`config.mk`:
```
export PLATFORM = asap7
export DESIGN_NAME = rcvr_addr_arb
export DESIGN_NICKNAME = d
export VERILOG_FILES = /design/src/rtl/rcvr_addr_arb_pkg.sv /design/src/rtl/rcvr_addr_arb_fifo.sv /design/src/rtl/rcvr_addr_arb.sv
export SDC_FILE = /design/constraint.sdc
export NUM_CORES = 1
export LEC_CHECK = 0
export ABC_AREA = 1
export ABC_CLOCK_PERIOD_IN_PS = 1620
export BUFFER_PORTS_ARGS = -buffer_cell BUFx3_ASAP7_75t_R
export CAP_MARGIN = 40
export CELL_PAD_IN_SITES_DETAIL_PLACEMENT = 1
export CELL_PAD_IN_SITES_GLOBAL_PLACEMENT = 2
export CORE_MARGIN = 1.5
export CORE_UTILIZATION = 44
export CORNER = TC
export DETAILED_ROUTE_END_ITERATION = 10
export PLACE_DENSITY = 0.95
export SYNTH_ARGS = -nofsm -noshare
export SYNTH_HDL_FRONTEND = slang
export SYNTH_HIERARCHICAL = 1
export SYNTH_MINIMUM_KEEP_SIZE = 0
export SYNTH_SLANG_ARGS = --single-unit
```
`constraint.sdc`:
```
# times in ps, capacitances in fF
create_clock -name iClk -period 1620 [get_ports iClk]
set_clock_uncertainty 20 [all_clocks]
set_input_delay 324 -clock iClk [delete_from_list [all_inputs] [get_ports iClk]]
set_output_delay 324 -clock iClk [all_outputs]
set_load 0.5 [all_outputs]
```
`src/rtl/rcvr_addr_arb_pkg.sv`:
```
// rtl/rcvr_addr_arb_pkg.sv - shared constants for the freed-address recycle arbiter
package rcvr_addr_arb_pkg;

  localparam int ADDR_LENTH_DEF = 12;
  localparam int NUM_RCVR_SRC   = 5;
  localparam int DROP_SRC_IDX   = 4;
  localparam int SRC_IDX_W      = 3;
  localparam int NULL_ADDR      = 0;

  // Round-robin successor, wrapping past the drop path back to channel 0.
  function automatic logic [SRC_IDX_W-1:0] nextSrc(input logic [SRC_IDX_W-1:0] cur);
    return (cur == SRC_IDX_W'(NUM_RCVR_SRC - 1)) ? '0 : cur + SRC_IDX_W'(1);
  endfunction

endpackage

```
`src/rtl/rcvr_addr_arb_fifo.sv`:
```
// rtl/rcvr_addr_arb_fifo.sv - per-source elastic FIFO for freed addresses
module rcvr_addr_fifo #(
  parameter int WIDTH = 12,
  parameter int DEPTH = 4
) (
  input  logic             iClk,
  input  logic             iRst,
  input  logic             iPush,
  input  logic [WIDTH-1:0] iPushData,
  input  logic             iPop,
  output logic [WIDTH-1:0] oPopData,
  output logic             oFull,
  output logic             oEmpty,
  output logic             oEmptyNxt
);

  localparam int PTR_W = $clog2(DEPTH);

  logic [WIDTH-1:0] mem [DEPTH];
  logic [PTR_W-1:0] wrPtr;
  logic [PTR_W-1:0] rdPtr;
  logic [PTR_W:0]   count;
  logic [PTR_W:0]   countNxt;
  logic             pushOk;
  logic             popOk;

  // A full FIFO still takes a push when the same cycle frees a slot.
  assign popOk     = iPop & ~oEmpty;
  assign pushOk    = iPush & (~oFull | popOk);
  assign countNxt  = count + (PTR_W+1)'(pushOk) - (PTR_W+1)'(popOk);
  assign oFull     = (count == (PTR_W+1)'(DEPTH));
  assign oEmpty    = (count == '0);
  assign oEmptyNxt = (countNxt == '0);
  assign oPopData  = mem[rdPtr];

  always_ff @(posedge iClk) begin
    if (iRst) begin
      wrPtr <= '0;
      rdPtr <= '0;
      count <= '0;
    end else begin
      if (pushOk) wrPtr <= wrPtr + PTR_W'(1);
      if (popOk)  rdPtr <= rdPtr + PTR_W'(1);
      count <= countNxt;
    end
  end

  always_ff @(posedge iClk) begin
    if (!iRst && pushOk) mem[wrPtr] <= iPushData;
  end

endmodule

```
`src/rtl/rcvr_addr_arb.sv`:
```
// rtl/rcvr_addr_arb.sv - round-robin return of freed block addresses to the AddrCtrl free list
module rcvr_addr_arb
  import rcvr_addr_arb_pkg::*;
#(
  parameter int ADDR_LENTH = ADDR_LENTH_DEF,
  parameter int FIFO_DEPTH = 4,
  parameter int CNT_WIDTH  = 16
) (
  input  logic                    iClk,
  input  logic                    iRst,
  input  logic [ADDR_LENTH-1:0]   iRcvrAddr0,
  input  logic [ADDR_LENTH-1:0]   iRcvrAddr1,
  input  logic [ADDR_LENTH-1:0]   iRcvrAddr2,
  input  logic [ADDR_LENTH-1:0]   iRcvrAddr3,
  input  logic                    iRcvrAddrVld0,
  input  logic                    iRcvrAddrVld1,
  input  logic                    iRcvrAddrVld2,
  input  logic                    iRcvrAddrVld3,
  input  logic [ADDR_LENTH-1:0]   iDropRcvrAddr,
  input  logic                    iDropRcvrAddrVld,
  output logic [ADDR_LENTH-1:0]   oFreeAddr,
  output logic                    oFreeAddrVld,
  input  logic                    iFreeAddrRdy,
  output logic [NUM_RCVR_SRC-1:0] oOvfl,
  input  logic                    iOvflClr,
  output logic [CNT_WIDTH-1:0]    oRcvrCnt,
  output logic                    oIdle
);

  logic [ADDR_LENTH-1:0]   srcAddr  [NUM_RCVR_SRC];
  logic [ADDR_LENTH-1:0]   fifoData [NUM_RCVR_SRC];
  logic [NUM_RCVR_SRC-1:0] srcVld;
  logic [NUM_RCVR_SRC-1:0] pushReq;
  logic [NUM_RCVR_SRC-1:0] popReq;
  logic [NUM_RCVR_SRC-1:0] fifoFull;
  logic [NUM_RCVR_SRC-1:0] fifoEmpty;
  logic [NUM_RCVR_SRC-1:0] fifoEmptyNxt;
  logic [NUM_RCVR_SRC-1:0] ovflEvt;

  logic [SRC_IDX_W-1:0] rrPtr;
  logic [SRC_IDX_W-1:0] grantIdx;
  logic [SRC_IDX_W-1:0] cand;
  logic [SRC_IDX_W:0]   candSum;
  logic                 grantVld;
  logic                 load;
  logic                 xfer;
  logic                 freeVldNxt;

  assign srcAddr[0]            = iRcvrAddr0;
  assign srcAddr[1]            = iRcvrAddr1;
  assign srcAddr[2]            = iRcvrAddr2;
  assign srcAddr[3]            = iRcvrAddr3;
  assign srcAddr[DROP_SRC_IDX] = iDropRcvrAddr;
  assign srcVld = {iDropRcvrAddrVld, iRcvrAddrVld3, iRcvrAddrVld2, iRcvrAddrVld1, iRcvrAddrVld0};

  for (genvar s = 0; s < NUM_RCVR_SRC; s++) begin : gSrc
    // The null pointer is never a real block, so it is dropped before it can occupy a slot.
    assign pushReq[s] = srcVld[s] & (srcAddr[s] != ADDR_LENTH'(NULL_ADDR));
    assign popReq[s]  = load & (grantIdx == SRC_IDX_W'(s));
    assign ovflEvt[s] = pushReq[s] & fifoFull[s] & ~popReq[s];

    rcvr_addr_fifo #(
      .WIDTH (ADDR_LENTH),
      .DEPTH (FIFO_DEPTH)
    ) uFifo (
      .iClk      (iClk),
      .iRst      (iRst),
      .iPush     (pushReq[s]),
      .iPushData (srcAddr[s]),
      .iPop      (popReq[s]),
      .oPopData  (fifoData[s]),
      .oFull     (fifoFull[s]),
      .oEmpty    (fifoEmpty[s]),
      .oEmptyNxt (fifoEmptyNxt[s])
    );
  end

  // First non-empty FIFO at or after rrPtr, wrapping modulo the source count.
  always_comb begin
    grantVld = 1'b0;
    grantIdx = '0;
    candSum  = '0;
    cand     = '0;
    for (int k = 0; k < NUM_RCVR_SRC; k++) begin
      candSum = {1'b0, rrPtr} + (SRC_IDX_W+1)'(k);
      if (candSum >= (SRC_IDX_W+1)'(NUM_RCVR_SRC)) candSum = candSum - (SRC_IDX_W+1)'(NUM_RCVR_SRC);
      cand = candSum[SRC_IDX_W-1:0];
      if (!grantVld && !fifoEmpty[cand]) begin
        grantVld = 1'b1;
        grantIdx = cand;
      end
    end
  end

  assign xfer       = oFreeAddrVld & iFreeAddrRdy;
  assign load       = (~oFreeAddrVld | iFreeAddrRdy) & grantVld;
  assign freeVldNxt = load | (oFreeAddrVld & ~iFreeAddrRdy);

  always_ff @(posedge iClk) begin
    if (iRst) begin
      oFreeAddr    <= '0;
      oFreeAddrVld <= 1'b0;
      rrPtr        <= '0;
      oRcvrCnt     <= '0;
      oOvfl        <= '0;
      oIdle        <= 1'b1;
    end else begin
      if (load) begin
        oFreeAddr <= fifoData[grantIdx];
        rrPtr     <= nextSrc(grantIdx);
      end
      oFreeAddrVld <= freeVldNxt;
      if (xfer) oRcvrCnt <= oRcvrCnt + CNT_WIDTH'(1);
      // A fresh overflow wins over a coincident clear on the same bit.
      oOvfl <= ovflEvt | (oOvfl & ~{NUM_RCVR_SRC{iOvflClr}});
      oIdle <= (&fifoEmptyNxt) & ~freeVldNxt;
    end
  end

endmodule

```
==> impl_metrics.xml, run 1 <==
<?xml version="1.0" encoding="UTF-8"?>
<metrics>
  <group name="outcome">
    <metric name="outcome" unit="">finished, final reports clean</metric>
  </group>
  <group name="synthesis">
    <metric name="synth.area.top_cells" unit="">DFFHQNx1 35%, OAI21x1 14%, NAND2x1 12%</metric>
    <metric name="synth_largest_area_cell" unit="">DFFHQNx1</metric>
    <metric name="synthDistinctLibCells" unit="">34</metric>
    <metric name="ys_dominant_reg_cell" unit="">DFFHQNx1</metric>
    <metric name="ys_warn_count" unit="">37</metric>
    <metric name="synth_most_common_cell" unit="">INVx1</metric>
    <metric name="synth.avg_cell_area" unit="um2">0.1224</metric>
    <metric name="synth.ff_latch_count" unit="">323</metric>
    <metric name="mappedNetlistNets" unit="">2286</metric>
    <metric name="synth_cells" unit="">2212</metric>
    <metric name="synth_sequential_area_ratio" unit="%">34.78</metric>
    <metric name="async_flop_share" unit="%">0</metric>
    <metric name="synth_area" unit="um2">270.8</metric>
    <metric name="netlist.area_leader.share" unit="%">34.78</metric>
    <metric name="yosys-top-cells-count" unit="">427 x INVx1, 357 x NAND2x1, 324 x OAI21x1, 323 x DFFHQNx1, 253 x AO21x1</metric>
  </group>
  <group name="floorplan">
    <metric name="floorplan.rows" unit="">91</metric>
    <metric name="ioPinCount" unit="">104</metric>
    <metric name="die-area" unit="um2">773.3</metric>
    <metric name="dieWidth" unit="um">27.81</metric>
    <metric name="coreArea" unit="um2">609.0</metric>
    <metric name="chipHeight" unit="um">27.81</metric>
    <metric name="floorplan.initialDensity" unit="%">44.47</metric>
  </group>
  <group name="clock_tree">
    <metric name="postCtsResizedCells" unit="">0</metric>
    <metric name="postcts_setup_bufs" unit="">0</metric>
    <metric name="cts_tree" unit="">built</metric>
    <metric name="ctsRootBufferMaster" unit="">BUFx8</metric>
    <metric name="ctsLongestPathBuffers" unit="">3</metric>
    <metric name="cts_htree_levels" unit="">1</metric>
    <metric name="cts_inserted_buffers" unit="">20</metric>
    <metric name="cts.hold.buffers_added" unit="">0</metric>
    <metric name="clkLatencyLatePin" unit="ps">93</metric>
    <metric name="clock-sinks" unit="">323</metric>
    <metric name="clk_transition_reported_paths" unit="ps">17</metric>
  </group>
  <group name="routing">
    <metric name="route.vias.total" unit="">17234</metric>
    <metric name="m2Wirelength" unit="mm">2.235</metric>
    <metric name="route.antenna.remaining_nets" unit="">0</metric>
    <metric name="drc_violations" unit="">0</metric>
    <metric name="total_length_of_routed_m4_wires" unit="um">329</metric>
    <metric name="detail_route.vias_per_cell" unit="">7.052</metric>
    <metric name="detail_route.iter0.violations" unit="">249</metric>
    <metric name="detailed_route_wire_length_per_cell" unit="um">2.209</metric>
    <metric name="route.m3.wl" unit="mm">2.718</metric>
    <metric name="firstDrtPassIters" unit="">3</metric>
    <metric name="routed_wirelength" unit="mm">5.398</metric>
  </group>
  <group name="place">
    <metric name="routabilityCongestion" unit="">0.5669</metric>
    <metric name="place_hpwl" unit="mm">3.968</metric>
    <metric name="pre_cts_ws" unit="ps">734.5</metric>
    <metric name="numPortBuffers" unit="">103</metric>
  </group>
  <group name="sta">
    <metric name="timing_hold_violations_final" unit="">0</metric>
    <metric name="relative_slew_margins" unit="%">37.99</metric>
    <metric name="fin_ws" unit="ps">734.5</metric>
    <metric name="finalSetupTns" unit="ps">0</metric>
    <metric name="achievable-frequency" unit="GHz">1.129</metric>
    <metric name="setup-violations-final" unit="">0</metric>
    <metric name="grt_setup_unrepaired" unit="">no</metric>
    <metric name="tightest_slew" unit="ps">198.4</metric>
    <metric name="drv_slew" unit="">0</metric>
    <metric name="final.min_clock_period" unit="ps">885.5</metric>
    <metric name="tcrit_tclk_final" unit="%">54.66</metric>
  </group>
  <group name="grt">
    <metric name="grt_pass1_vias" unit="">17360</metric>
    <metric name="globalRoute.totalOverflow" unit="">0</metric>
    <metric name="gr-usage-all-layers" unit="%">8.373</metric>
    <metric name="grt_pass1_wl" unit="mm">8.620</metric>
    <metric name="grt_start_max_net_pins" unit="">33</metric>
  </group>
  <group name="critical_path">
    <metric name="end_kind" unit="">flip-flop</metric>
    <metric name="critical_path.startpoint_type" unit="">flip-flop</metric>
    <metric name="setup_crit_path_kind" unit="">flip-flop to flip-flop</metric>
    <metric name="required" unit="ps">1678</metric>
    <metric name="crit_path_max_fanout" unit="">25</metric>
    <metric name="worst_ep_arrival_time" unit="ps">944</metric>
  </group>
  <group name="run">
    <metric name="max-cap-violations" unit="">0</metric>
  </group>
  <group name="cells_and_area">
    <metric name="insertedDiodeCount" unit="">0</metric>
    <metric name="drive_above_1_share" unit="%">12.47</metric>
    <metric name="nets" unit="">2322</metric>
    <metric name="area_growth_syn_to_layout" unit="%">4.372</metric>
  </group>
  <group name="worst_hold_path">
    <metric name="min_path_type" unit="">flip-flop to flip-flop</metric>
  </group>
  <group name="power">
    <metric name="ratio_of_total_power_to_cell_area" unit="mW/mm2">5166</metric>
    <metric name="power_leakage" unit="uW">0.2309</metric>
    <metric name="vdd_drop_max" unit="V">0.001959</metric>
  </group>
</metrics>
[final timing paths]
path,start,to,slack [ps],cells after the start
setup / recovery,rrPtr[2],oIdle,735,23
hold / removal,oRcvrCnt[13],oRcvrCnt[13],46,1
setup reg to reg,rrPtr[2],oIdle,735,23
hold reg to reg,oRcvrCnt[13],oRcvrCnt[13],46,1
[placed cells by master, fill, tap and decap left out, drive strengths merged, types with 16 or more instances in the layout]
cell type / netlist / layout
DFFHQN: 323 / 323
OR4: 16 / 16
NOR2: 100 / 100
INV: 433 / 438
BUF: 99 / 141
OA21: 41 / 41
AO21: 253 / 253
OAI21: 324 / 324
AOI21: 95 / 95
NAND2: 369 / 369
AND3: 23 / 23
AND2: 24 / 24
NAND3: 69 / 69
[cells by family (layout without fill, tap and decap cells)]
logic type               after synthesis  count (layout)  share of synthesized area (%)
AO/OA/AOI/OAI                        721             721                          28.39
AND/OR/NAND/NOR                      618             618                          23.71
buffers and inverters                532             582                          11.97
flip-flops                           323             323                          34.78
XOR/XNOR                              13              13                         0.7699
adder cells (fa/ha/maj)                5               5                         0.3769
[where the power goes]
| group | switching, uW | internal, uW |
|---|---|---|
| logic | 493 | 288 |
| clock network | 90.0 | 104 |
| registers | 68.3 | 417 |
[registers in the layout, summed over array words and instances (netlist names), named ones only]
name              count
oFreeAddr            12
gSrc.uFifo/wrPtr     10
oIdle                 1
oFreeAddrVld          1
gSrc.uFifo/rdPtr     10
gSrc.uFifo/mem      240
gSrc.uFifo/count     15
rrPtr                 3
oRcvrCnt             16
oOvfl                 5
[metrics by stage]
step	hold slack, ps	util, %	std cells	power (uW)	instance area, um2
2_1_floorplan	42.56	-	2212	1195	270.8
3_3_place_gp	45.87	44.67	2401	1250	272.0
3_5_place_dp	47.28	44.86	2407	1272	273.2
4_1_cts	47.22	46.38	2443	1463	282.4
5_1_grt	49.81	46.41	2444	1516	282.6
6_report	46.07	46.41	2444	1460	282.6
[critical path, stage by stage (launching register included)]
cell and delay, ps:
DFFHQNx1 93, XOR2x2 73, NAND2x1 31, NOR2x1 26, NOR2x1 28, NOR3x1 32
NAND3x1 38, NOR2x2 29, NAND3x2 80, NAND2x2 38, INVx1 28, NAND2x1 23
NOR2x1 30, OAI21x1 34, INVx1 27, NOR2x1 22, OAI21x1 21, INVx1 16
FAx1 65, NAND2x1 19, AOI21x1 17, AND4x1 40, NAND2x1 14, OAI21x1 13
[layout make-up]
type | count | area (um2)
fillers | 4012 | 326.4
multi-input cells | 1357 | 144.2
flip-flops and latches | 323 | 94.19
inverters | 433 | 19.09
repair buffers | 113 | 10.64
clock buffers | 28 | 7.742
well taps | 182 | 5.307
clock inverters | 8 | 1.487
[layer usage]
layer | GRT usage (%) | part of all wire [%]
M2 | 19.87 | 41
M3 | 17.96 | 50
M4 | 1.330 | 6.1
M5 | 1.223 | 2.1
M6 | 0 | 0
M7 | 0 | 0
(Power assumes the default switching activity.)
==> run 2: changes to the inputs <==
--- a/config.mk
+++ b/config.mk
@@ -5,17 +5,17 @@
 export SDC_FILE = /design/constraint.sdc
 export NUM_CORES = 1
 export LEC_CHECK = 0
-export ABC_AREA = 1
-export ABC_CLOCK_PERIOD_IN_PS = 1620
+export ABC_AREA = 0
+export ABC_CLOCK_PERIOD_IN_PS = 790
 export BUFFER_PORTS_ARGS = -buffer_cell BUFx3_ASAP7_75t_R
 export CAP_MARGIN = 40
 export CELL_PAD_IN_SITES_DETAIL_PLACEMENT = 1
 export CELL_PAD_IN_SITES_GLOBAL_PLACEMENT = 2
 export CORE_MARGIN = 1.5
-export CORE_UTILIZATION = 44
+export CORE_UTILIZATION = 37
 export CORNER = TC
 export DETAILED_ROUTE_END_ITERATION = 10
-export PLACE_DENSITY = 0.95
+export PLACE_DENSITY = 0.88
 export SYNTH_ARGS = -nofsm -noshare
 export SYNTH_HDL_FRONTEND = slang
 export SYNTH_HIERARCHICAL = 1
==> constraint.sdc (replaced) <==
# times in ps, capacitances in fF
create_clock -name iClk -period 790 [get_ports iClk]
set_clock_uncertainty 20 [all_clocks]
set_input_delay 158 -clock iClk [delete_from_list [all_inputs] [get_ports iClk]]
set_output_delay 158 -clock iClk [all_outputs]
set_load 0.5 [all_outputs]
==> impl_metrics.xml, run 2 <==
<?xml version="1.0" encoding="UTF-8"?>
<metrics>
  <group name="outcome">
    <metric name="outcome" unit="">finished, final reports clean</metric>
  </group>
  <group name="critical_path">
    <metric name="worstSetupStartpoint" unit="">rrPtr[0]</metric>
    <metric name="max_stage_delay" unit="ps">90</metric>
    <metric name="timing.critical_path.buf_inv" unit="">1</metric>
    <metric name="r2r-start" unit="">rrPtr[0]</metric>
    <metric name="worst_ep_arrival_time" unit="ps">815</metric>
    <metric name="setup_crit_path_kind" unit="">flip-flop to flip-flop</metric>
    <metric name="required" unit="ps">846</metric>
    <metric name="path_cells" unit="">INVx1, OA211x2, AO221x1, OA21x2, AND3x1, AOI221x1, AND4x2, AND2x2, XNOR2x2, OR2x2, FAx1, XNOR2x2, XNOR2x2, AND3x1, AND5x1, NOR2x1, NOR2x1</metric>
    <metric name="crit_path_max_delay_family" unit="">simple AND/OR/NAND/NOR gates</metric>
    <metric name="end_kind" unit="">flip-flop</metric>
    <metric name="critical_path.startpoint_type" unit="">flip-flop</metric>
    <metric name="crit_path_max_fanout" unit="">16</metric>
    <metric name="critical_path.slowest_cell" unit="">DFFHQNx1</metric>
    <metric name="crit_path_frequent_cell" unit="">XNOR2x2</metric>
  </group>
  <group name="cells_and_area">
    <metric name="insertedDiodeCount" unit="">0</metric>
    <metric name="layout.cells.most_common_list" unit="">318 x DFFHQNx1, 312 x INVx1, 190 x AO21x2</metric>
    <metric name="nets" unit="">2139</metric>
    <metric name="area_growth_syn_to_layout" unit="%">3.012</metric>
    <metric name="post-route-util" unit="%">38.36</metric>
    <metric name="largest_register_ffs" unit="">240</metric>
    <metric name="biggestRegsByFlops" unit="">gSrc.uFifo/mem (240), oRcvrCnt (16), gSrc.uFifo/count (15)</metric>
    <metric name="largest-register" unit="">gSrc.uFifo/mem</metric>
    <metric name="final_common_cell" unit="">DFFHQNx1</metric>
    <metric name="drive_above_1_share" unit="%">30.98</metric>
  </group>
  <group name="synthesis">
    <metric name="synth.avg_cell_area" unit="um2">0.1227</metric>
    <metric name="synth_area" unit="um2">256.5</metric>
    <metric name="synth_sequential_area_ratio" unit="%">36.72</metric>
    <metric name="ys_dominant_reg_cell" unit="">DFFHQNx1</metric>
    <metric name="synth.ff_latch_count" unit="">323</metric>
    <metric name="netlist.area_leader.share" unit="%">36.72</metric>
    <metric name="synth_most_common_cell" unit="">DFFHQNx1</metric>
    <metric name="synthDistinctLibCells" unit="">46</metric>
    <metric name="ys_warn_count" unit="">37</metric>
    <metric name="async_flop_share" unit="%">0</metric>
    <metric name="synth_largest_area_cell" unit="">DFFHQNx1</metric>
    <metric name="synth.area.top_cells" unit="">DFFHQNx1 37%, AO21x2 7.6%, AND3x1 6.4%</metric>
    <metric name="yosys-top-cells-count" unit="">323 x DFFHQNx1, 312 x INVx1, 190 x AO21x2, 187 x AND3x1, 182 x AO21x1</metric>
    <metric name="synth_cells" unit="">2090</metric>
    <metric name="mappedNetlistNets" unit="">2164</metric>
  </group>
  <group name="sta">
    <metric name="final.min_clock_period" unit="ps">759.4</metric>
    <metric name="achievable-frequency" unit="GHz">1.317</metric>
    <metric name="timing_hold_violations_final" unit="">0</metric>
    <metric name="grt_setup_unrepaired" unit="">no</metric>
    <metric name="drv_slew" unit="">0</metric>
    <metric name="tightest_slew" unit="ps">230.4</metric>
    <metric name="finalSetupTns" unit="ps">0</metric>
    <metric name="relative_slew_margins" unit="%">28.01</metric>
    <metric name="tcrit_tclk_final" unit="%">96.13</metric>
    <metric name="setup-violations-final" unit="">0</metric>
  </group>
  <group name="place">
    <metric name="place_hpwl" unit="mm">4.176</metric>
    <metric name="numPortBuffers" unit="">103</metric>
    <metric name="routabilityCongestion" unit="">0.5568</metric>
  </group>
  <group name="clock_tree">
    <metric name="cts_htree_levels" unit="">1</metric>
    <metric name="clkLatencyLatePin" unit="ps">92</metric>
    <metric name="postcts_setup_bufs" unit="">0</metric>
    <metric name="ctsLongestPathBuffers" unit="">3</metric>
    <metric name="clock-sinks" unit="">323</metric>
    <metric name="clk_transition_reported_paths" unit="ps">16</metric>
    <metric name="postCtsResizedCells" unit="">0</metric>
    <metric name="ctsRootBufferMaster" unit="">BUFx8</metric>
    <metric name="cts_tree" unit="">built</metric>
    <metric name="cts.hold.buffers_added" unit="">0</metric>
    <metric name="cts_inserted_buffers" unit="">20</metric>
  </group>
  <group name="routing">
    <metric name="routed_wirelength" unit="mm">5.812</metric>
    <metric name="drc_violations" unit="">0</metric>
    <metric name="route.antenna.remaining_nets" unit="">0</metric>
    <metric name="firstDrtPassIters" unit="">4</metric>
    <metric name="route.vias.total" unit="">17621</metric>
    <metric name="detailed_route_wire_length_per_cell" unit="um">2.503</metric>
    <metric name="detail_route.iter0.violations" unit="">451</metric>
    <metric name="detail_route.vias_per_cell" unit="">7.589</metric>
  </group>
  <group name="run">
    <metric name="max-cap-violations" unit="">0</metric>
  </group>
  <group name="worst_hold_path">
    <metric name="worst_hold_startpoint" unit="">gSrc[1].uFifo/mem[3][6]</metric>
    <metric name="min_path_type" unit="">flip-flop to flip-flop</metric>
  </group>
  <group name="grt">
    <metric name="grt_pass1_wl" unit="mm">8.992</metric>
    <metric name="globalRoute.totalOverflow" unit="">0</metric>
    <metric name="grt_start_max_net_pins" unit="">49</metric>
    <metric name="gr-usage-all-layers" unit="%">7.869</metric>
    <metric name="grt_pass1_vias" unit="">16866</metric>
  </group>
  <group name="power">
    <metric name="power_report.internal_total" unit="uW">1721</metric>
    <metric name="clock_power_share" unit="%">14.3</metric>
    <metric name="ratio_of_total_power_to_cell_area" unit="mW/mm2">10210</metric>
    <metric name="power_switching" unit="uW">977.5</metric>
    <metric name="flop_pwr_share" unit="%">37.2</metric>
    <metric name="vdd_drop_max" unit="V">0.004834</metric>
    <metric name="power_leakage" unit="uW">0.2345</metric>
    <metric name="combinational_power_share" unit="%">48.5</metric>
    <metric name="power.switching_fraction" unit="%">36.22</metric>
    <metric name="finalPower" unit="uW">2699</metric>
  </group>
  <group name="floorplan">
    <metric name="ioPinCount" unit="">104</metric>
    <metric name="chipHeight" unit="um">29.33</metric>
    <metric name="coreArea" unit="um2">688.7</metric>
    <metric name="die-area" unit="um2">860.2</metric>
    <metric name="dieWidth" unit="um">29.33</metric>
    <metric name="floorplan.initialDensity" unit="%">37.24</metric>
    <metric name="floorplan.rows" unit="">97</metric>
  </group>
</metrics>
[run 2: changes by cell type in the layout (fill, tap and decap cells not counted), sizes merged, moves of 76 or more]
cell	delta
OAI21	-309
NAND2	-257
AND3	+164
AND4	+128
AO21	+119
INV	-115
AOI21	-83
OA211	+76
[run 2: logic make-up after synthesis]
family                     after synthesis  synth area share, %
DFF                                    323                36.72
and+or+nand+nor                        655                23.85
adders and majority gates                6               0.4490
buffers and inverters                  477                12.35
xor gates and xnor gates                37                2.325
AOI/OAI and AO/OA                      592                24.31
[run 2: layout make-up]
cell class              instances  area, um2
repair buffers                111      9.710
multi-input cells            1290      130.7
fillers                      4189      424.5
well taps                     243      7.086
clock inverters                 4     0.3208
clock buffers                  32      7.946
inverters                     319      14.26
flip-flops and latches        323      94.26
[run 2: path summary, 6_finish.rpt]
| path | to | slack (ps) | cells after the start |
|---|---|---|---|
| hold / removal | gSrc[1].uFifo/mem[3][6] | 45 | 2 |
| hold reg to reg | gSrc[1].uFifo/mem[3][6] | 45 | 2 |
| setup reg to reg | oIdle | 31 | 17 |
| setup / recovery | oIdle | 31 | 17 |
[run 2: worst min-delay path: stages, from the launching register on]
cell and delay (ps):
DFFHQNx1 48, INVx1 10, AO21x1 21
[run 2: stage by stage]
step	hold slack, ps	setup slack [ps]	std cells	area [um2]
after floorplan	43.64	75.77	2090	256.5
after global placement	44.95	49.12	2286	256.0
after detailed placement	45.08	34.80	2286	256.0
after CTS	45.56	36.40	2322	264.2
after global routing	46.64	5.916	2322	264.2
final	45.18	30.60	2322	264.2
[run 2: layer usage]
| metal | GRT usage, % | vias to the layer above | wire, um |
|---|---|---|---|
| M5 | 1.243 | 0 | 123 |
| M3 | 16.07 | 760 | 2829 |
| M6 | 0 | 0 | 0 |
| M1 | - | 7021 | - |
| M4 | 1.535 | 107 | 407 |
| M2 | 19.26 | 9733 | 2451 |
| M7 | 0 | - | 0 |
[run 2: power by group through the flow]
| stage | Combinational [uW] | Clock (uW) | Sequential (uW) |
|---|---|---|---|
| after floorplan | 1220 | 0 | 981 |
| after global placement | 1280 | 0 | 1020 |
| after detailed placement | 1300 | 0 | 1020 |
| after CTS | 1310 | 390 | 1010 |
| after global routing | 1370 | 404 | 1020 |
| final | 1310 | 385 | 1010 |
==> run 3: changes to the inputs <==
--- a/config.mk
+++ b/config.mk
@@ -6,16 +6,16 @@
 export NUM_CORES = 1
 export LEC_CHECK = 0
 export ABC_AREA = 0
-export ABC_CLOCK_PERIOD_IN_PS = 790
+export ABC_CLOCK_PERIOD_IN_PS = 890
 export BUFFER_PORTS_ARGS = -buffer_cell BUFx3_ASAP7_75t_R
 export CAP_MARGIN = 40
 export CELL_PAD_IN_SITES_DETAIL_PLACEMENT = 1
 export CELL_PAD_IN_SITES_GLOBAL_PLACEMENT = 2
 export CORE_MARGIN = 1.5
-export CORE_UTILIZATION = 37
+export CORE_UTILIZATION = 44
 export CORNER = TC
 export DETAILED_ROUTE_END_ITERATION = 10
-export PLACE_DENSITY = 0.88
+export PLACE_DENSITY = 0.95
 export SYNTH_ARGS = -nofsm -noshare
 export SYNTH_HDL_FRONTEND = slang
 export SYNTH_HIERARCHICAL = 1
==> constraint.sdc (replaced) <==
# times in ps, capacitances in fF
create_clock -name iClk -period 890 [get_ports iClk]
set_clock_uncertainty 20 [all_clocks]
set_input_delay 178 -clock iClk [delete_from_list [all_inputs] [get_ports iClk]]
set_output_delay 178 -clock iClk [all_outputs]
set_load 0.5 [all_outputs]
==> impl_metrics.xml, run 3 (synthesis gave the netlist of run 2 again) <==
<?xml version="1.0" encoding="UTF-8"?>
<metrics>
  <group name="outcome">
    <metric name="outcome" unit="">finished, final reports clean</metric>
  </group>
  <group name="sta">
    <metric name="tightest_slew" unit="ps">232.5</metric>
    <metric name="finalSetupTns" unit="ps">0</metric>
    <metric name="final.min_clock_period" unit="ps">798.8</metric>
    <metric name="grt_setup_unrepaired" unit="">no</metric>
    <metric name="drv_slew" unit="">0</metric>
    <metric name="setup-violations-final" unit="">0</metric>
    <metric name="achievable-frequency" unit="GHz">1.252</metric>
    <metric name="tcrit_tclk_final" unit="%">89.75</metric>
    <metric name="relative_slew_margins" unit="%">27.33</metric>
    <metric name="timing_hold_violations_final" unit="">0</metric>
  </group>
  <group name="clock_tree">
    <metric name="cts.hold.buffers_added" unit="">0</metric>
    <metric name="cts_inserted_buffers" unit="">20</metric>
    <metric name="cts_htree_levels" unit="">1</metric>
    <metric name="clock-sinks" unit="">323</metric>
    <metric name="clkLatencyLatePin" unit="ps">92</metric>
    <metric name="cts_tree" unit="">built</metric>
    <metric name="postCtsResizedCells" unit="">0</metric>
    <metric name="ctsRootBufferMaster" unit="">BUFx8</metric>
    <metric name="clk_transition_reported_paths" unit="ps">18</metric>
    <metric name="postcts_setup_bufs" unit="">0</metric>
    <metric name="ctsLongestPathBuffers" unit="">3</metric>
  </group>
  <group name="critical_path">
    <metric name="crit_path_max_fanout" unit="">27</metric>
    <metric name="worst_ep_arrival_time" unit="ps">861</metric>
    <metric name="critical_path.reg2reg.endpoint" unit="">oIdle</metric>
    <metric name="r2r-start" unit="">rrPtr[1]</metric>
    <metric name="end_kind" unit="">flip-flop</metric>
    <metric name="required" unit="ps">952</metric>
    <metric name="critical_path.startpoint_type" unit="">flip-flop</metric>
    <metric name="cell_depth_of_the_worst_flop_to_flop_path" unit="">16</metric>
    <metric name="reg2reg_setup_slack" unit="ps">91</metric>
    <metric name="setup_crit_path_kind" unit="">flip-flop to flip-flop</metric>
  </group>
  <group name="cells_and_area">
    <metric name="biggestRegsByFlops" unit="">gSrc.uFifo/mem (240), oRcvrCnt (16), gSrc.uFifo/count (15)</metric>
    <metric name="layout.cells.most_common_list" unit="">318 x DFFHQNx1, 312 x INVx1, 190 x AO21x2</metric>
    <metric name="insertedDiodeCount" unit="">0</metric>
    <metric name="drive_above_1_share" unit="%">30.81</metric>
    <metric name="largest-register" unit="">gSrc.uFifo/mem</metric>
    <metric name="final_common_cell" unit="">DFFHQNx1</metric>
    <metric name="largest_register_ffs" unit="">240</metric>
    <metric name="post-route-util" unit="%">45.86</metric>
    <metric name="area_growth_syn_to_layout" unit="%">2.302</metric>
    <metric name="nFillCells" unit="">3645</metric>
    <metric name="nets" unit="">2134</metric>
  </group>
  <group name="floorplan">
    <metric name="floorplan.initialDensity" unit="%">44.83</metric>
    <metric name="coreArea" unit="um2">572.2</metric>
    <metric name="dieWidth" unit="um">27.14</metric>
    <metric name="floorplan.rows" unit="">88</metric>
    <metric name="die-area" unit="um2">736.8</metric>
    <metric name="ioPinCount" unit="">104</metric>
    <metric name="chipHeight" unit="um">27.14</metric>
  </group>
  <group name="power">
    <metric name="flop_pwr_share" unit="%">37.4</metric>
    <metric name="power_leakage" unit="uW">0.2347</metric>
    <metric name="power_report.internal_total" unit="uW">1529</metric>
    <metric name="ratio_of_total_power_to_cell_area" unit="mW/mm2">9110</metric>
    <metric name="clock_power_share" unit="%">14.6</metric>
    <metric name="combinational_power_share" unit="%">48.0</metric>
    <metric name="power.switching_fraction" unit="%">36.01</metric>
    <metric name="vdd_drop_max" unit="V">0.003247</metric>
    <metric name="power_switching" unit="uW">860.8</metric>
  </group>
  <group name="routing">
    <metric name="detail_route.vias_per_cell" unit="">7.842</metric>
    <metric name="detail_route.iter0.violations" unit="">407</metric>
    <metric name="routed_wirelength" unit="mm">5.752</metric>
    <metric name="detailed_route_wire_length_per_cell" unit="um">2.556</metric>
    <metric name="route.vias.total" unit="">17644</metric>
    <metric name="firstDrtPassIters" unit="">4</metric>
    <metric name="route.antenna.remaining_nets" unit="">0</metric>
    <metric name="drc_violations" unit="">0</metric>
  </group>
  <group name="place">
    <metric name="routabilityCongestion" unit="">0.5711</metric>
    <metric name="place_hpwl" unit="mm">4.042</metric>
    <metric name="numPortBuffers" unit="">103</metric>
  </group>
  <group name="worst_hold_path">
    <metric name="worst_hold_startpoint" unit="">gSrc[1].uFifo/mem[3][4]</metric>
    <metric name="min_path_type" unit="">flip-flop to flip-flop</metric>
    <metric name="hold_path_depth" unit="">2</metric>
    <metric name="endpoint_worst_hold" unit="">gSrc[1].uFifo/mem[3][4]</metric>
  </group>
  <group name="grt">
    <metric name="grt_start_max_net_pins" unit="">49</metric>
    <metric name="globalRoute.totalOverflow" unit="">0</metric>
    <metric name="gr-usage-all-layers" unit="%">9.077</metric>
    <metric name="grt_pass1_vias" unit="">16651</metric>
    <metric name="grt_pass1_wl" unit="mm">8.846</metric>
  </group>
  <group name="run">
    <metric name="max-cap-violations" unit="">0</metric>
  </group>
</metrics>
run 3: changes by cell type in the layout (fill, tap and decap cells not counted):
| cell | before | now |
|---|---|---|
| BUFx10 | 2 | 4 |
| BUFx3 | 111 | 105 |
| BUFx24 | 1 | 2 |
| INVx6 | 0 | 1 |
| BUFx4f | 5 | 3 |
| BUFx2 | 3 | 2 |
run 3: routing by layer:
metal / wire, um / GRT usage (%)
M2: 2360 / 22.08
M3: 2797 / 18.59
M4: 478 / 1.857
M5: 116 / 1.407
M6: 0 / 0
M7: 0 / 0
run 3: per-stage QoR:
stage / total power, uW / hold WS (ps) / instance area [um2] / instances / worst slack (ps)
2_1_floorplan: 1953 / 43.64 / 256.5 / 2090 / 175.8
6_report: 2390 / 45.32 / 262.4 / 2250 / 91.21
4_1_cts: 2394 / 45.75 / 262.4 / 2250 / 98.84
5_1_grt: 2469 / 47.48 / 262.4 / 2250 / 71.72
3_5_place_dp: 2050 / 45.14 / 253.9 / 2214 / 95.86
3_3_place_gp: 2027 / 44.94 / 253.5 / 2213 / 104.6
run 3: final cells by class:
| cell class | count | area (um2) | area share [%] |
|---|---|---|---|
| inverters | 319 | 14.26 | 5.434 |
| flip-flops and latches | 323 | 94.26 | 35.92 |
| multi-input cells | 1290 | 130.7 | 49.79 |
| repair buffers | 106 | 9.623 | 3.667 |
| well taps | 176 | 5.132 | 1.956 |
| clock buffers | 31 | 8.048 | 3.067 |
| clock inverters | 5 | 0.4374 | 0.1667 |
run 3: power by group through the flow:
stage          Clock (uW)  Sequential [uW]  Combinational, uW
5_1_grt               364              903               1200
3_3_place_gp            0              907               1120
6_report              349              893               1150
4_1_cts               353              894               1150
2_1_floorplan           0              871               1080
3_5_place_dp            0              910               1140
run 3: how the worst max path moves through the flow:
stage,startpoint,cells past startpoint,end
6_report,rrPtr[1],16,oIdle
5_1_grt,rrPtr[1],16,oIdle
4_1_cts,rrPtr[1],16,oIdle
3_5_place_dp,rrPtr[1],16,oIdle
3_3_place_gp,rrPtr[1],16,oIdle
2_1_floorplan,gSrc[0].uFifo/count[1],20,oIdle
run 3: worst max-delay path, cell delays in order, from the launching register on:
cell	delay, ps
DFFHQNx1	127
INVx2	53
OA211x2	60
AO221x1	42
OA21x2	38
AND3x1	31
OAI21x1	50
AND4x2	94
INVx1	31
OR3x1	40
FAx1	30
XOR2x2	33
XNOR2x2	31
AND3x1	29
AND5x1	44
NOR2x1	13
NOR2x1	11
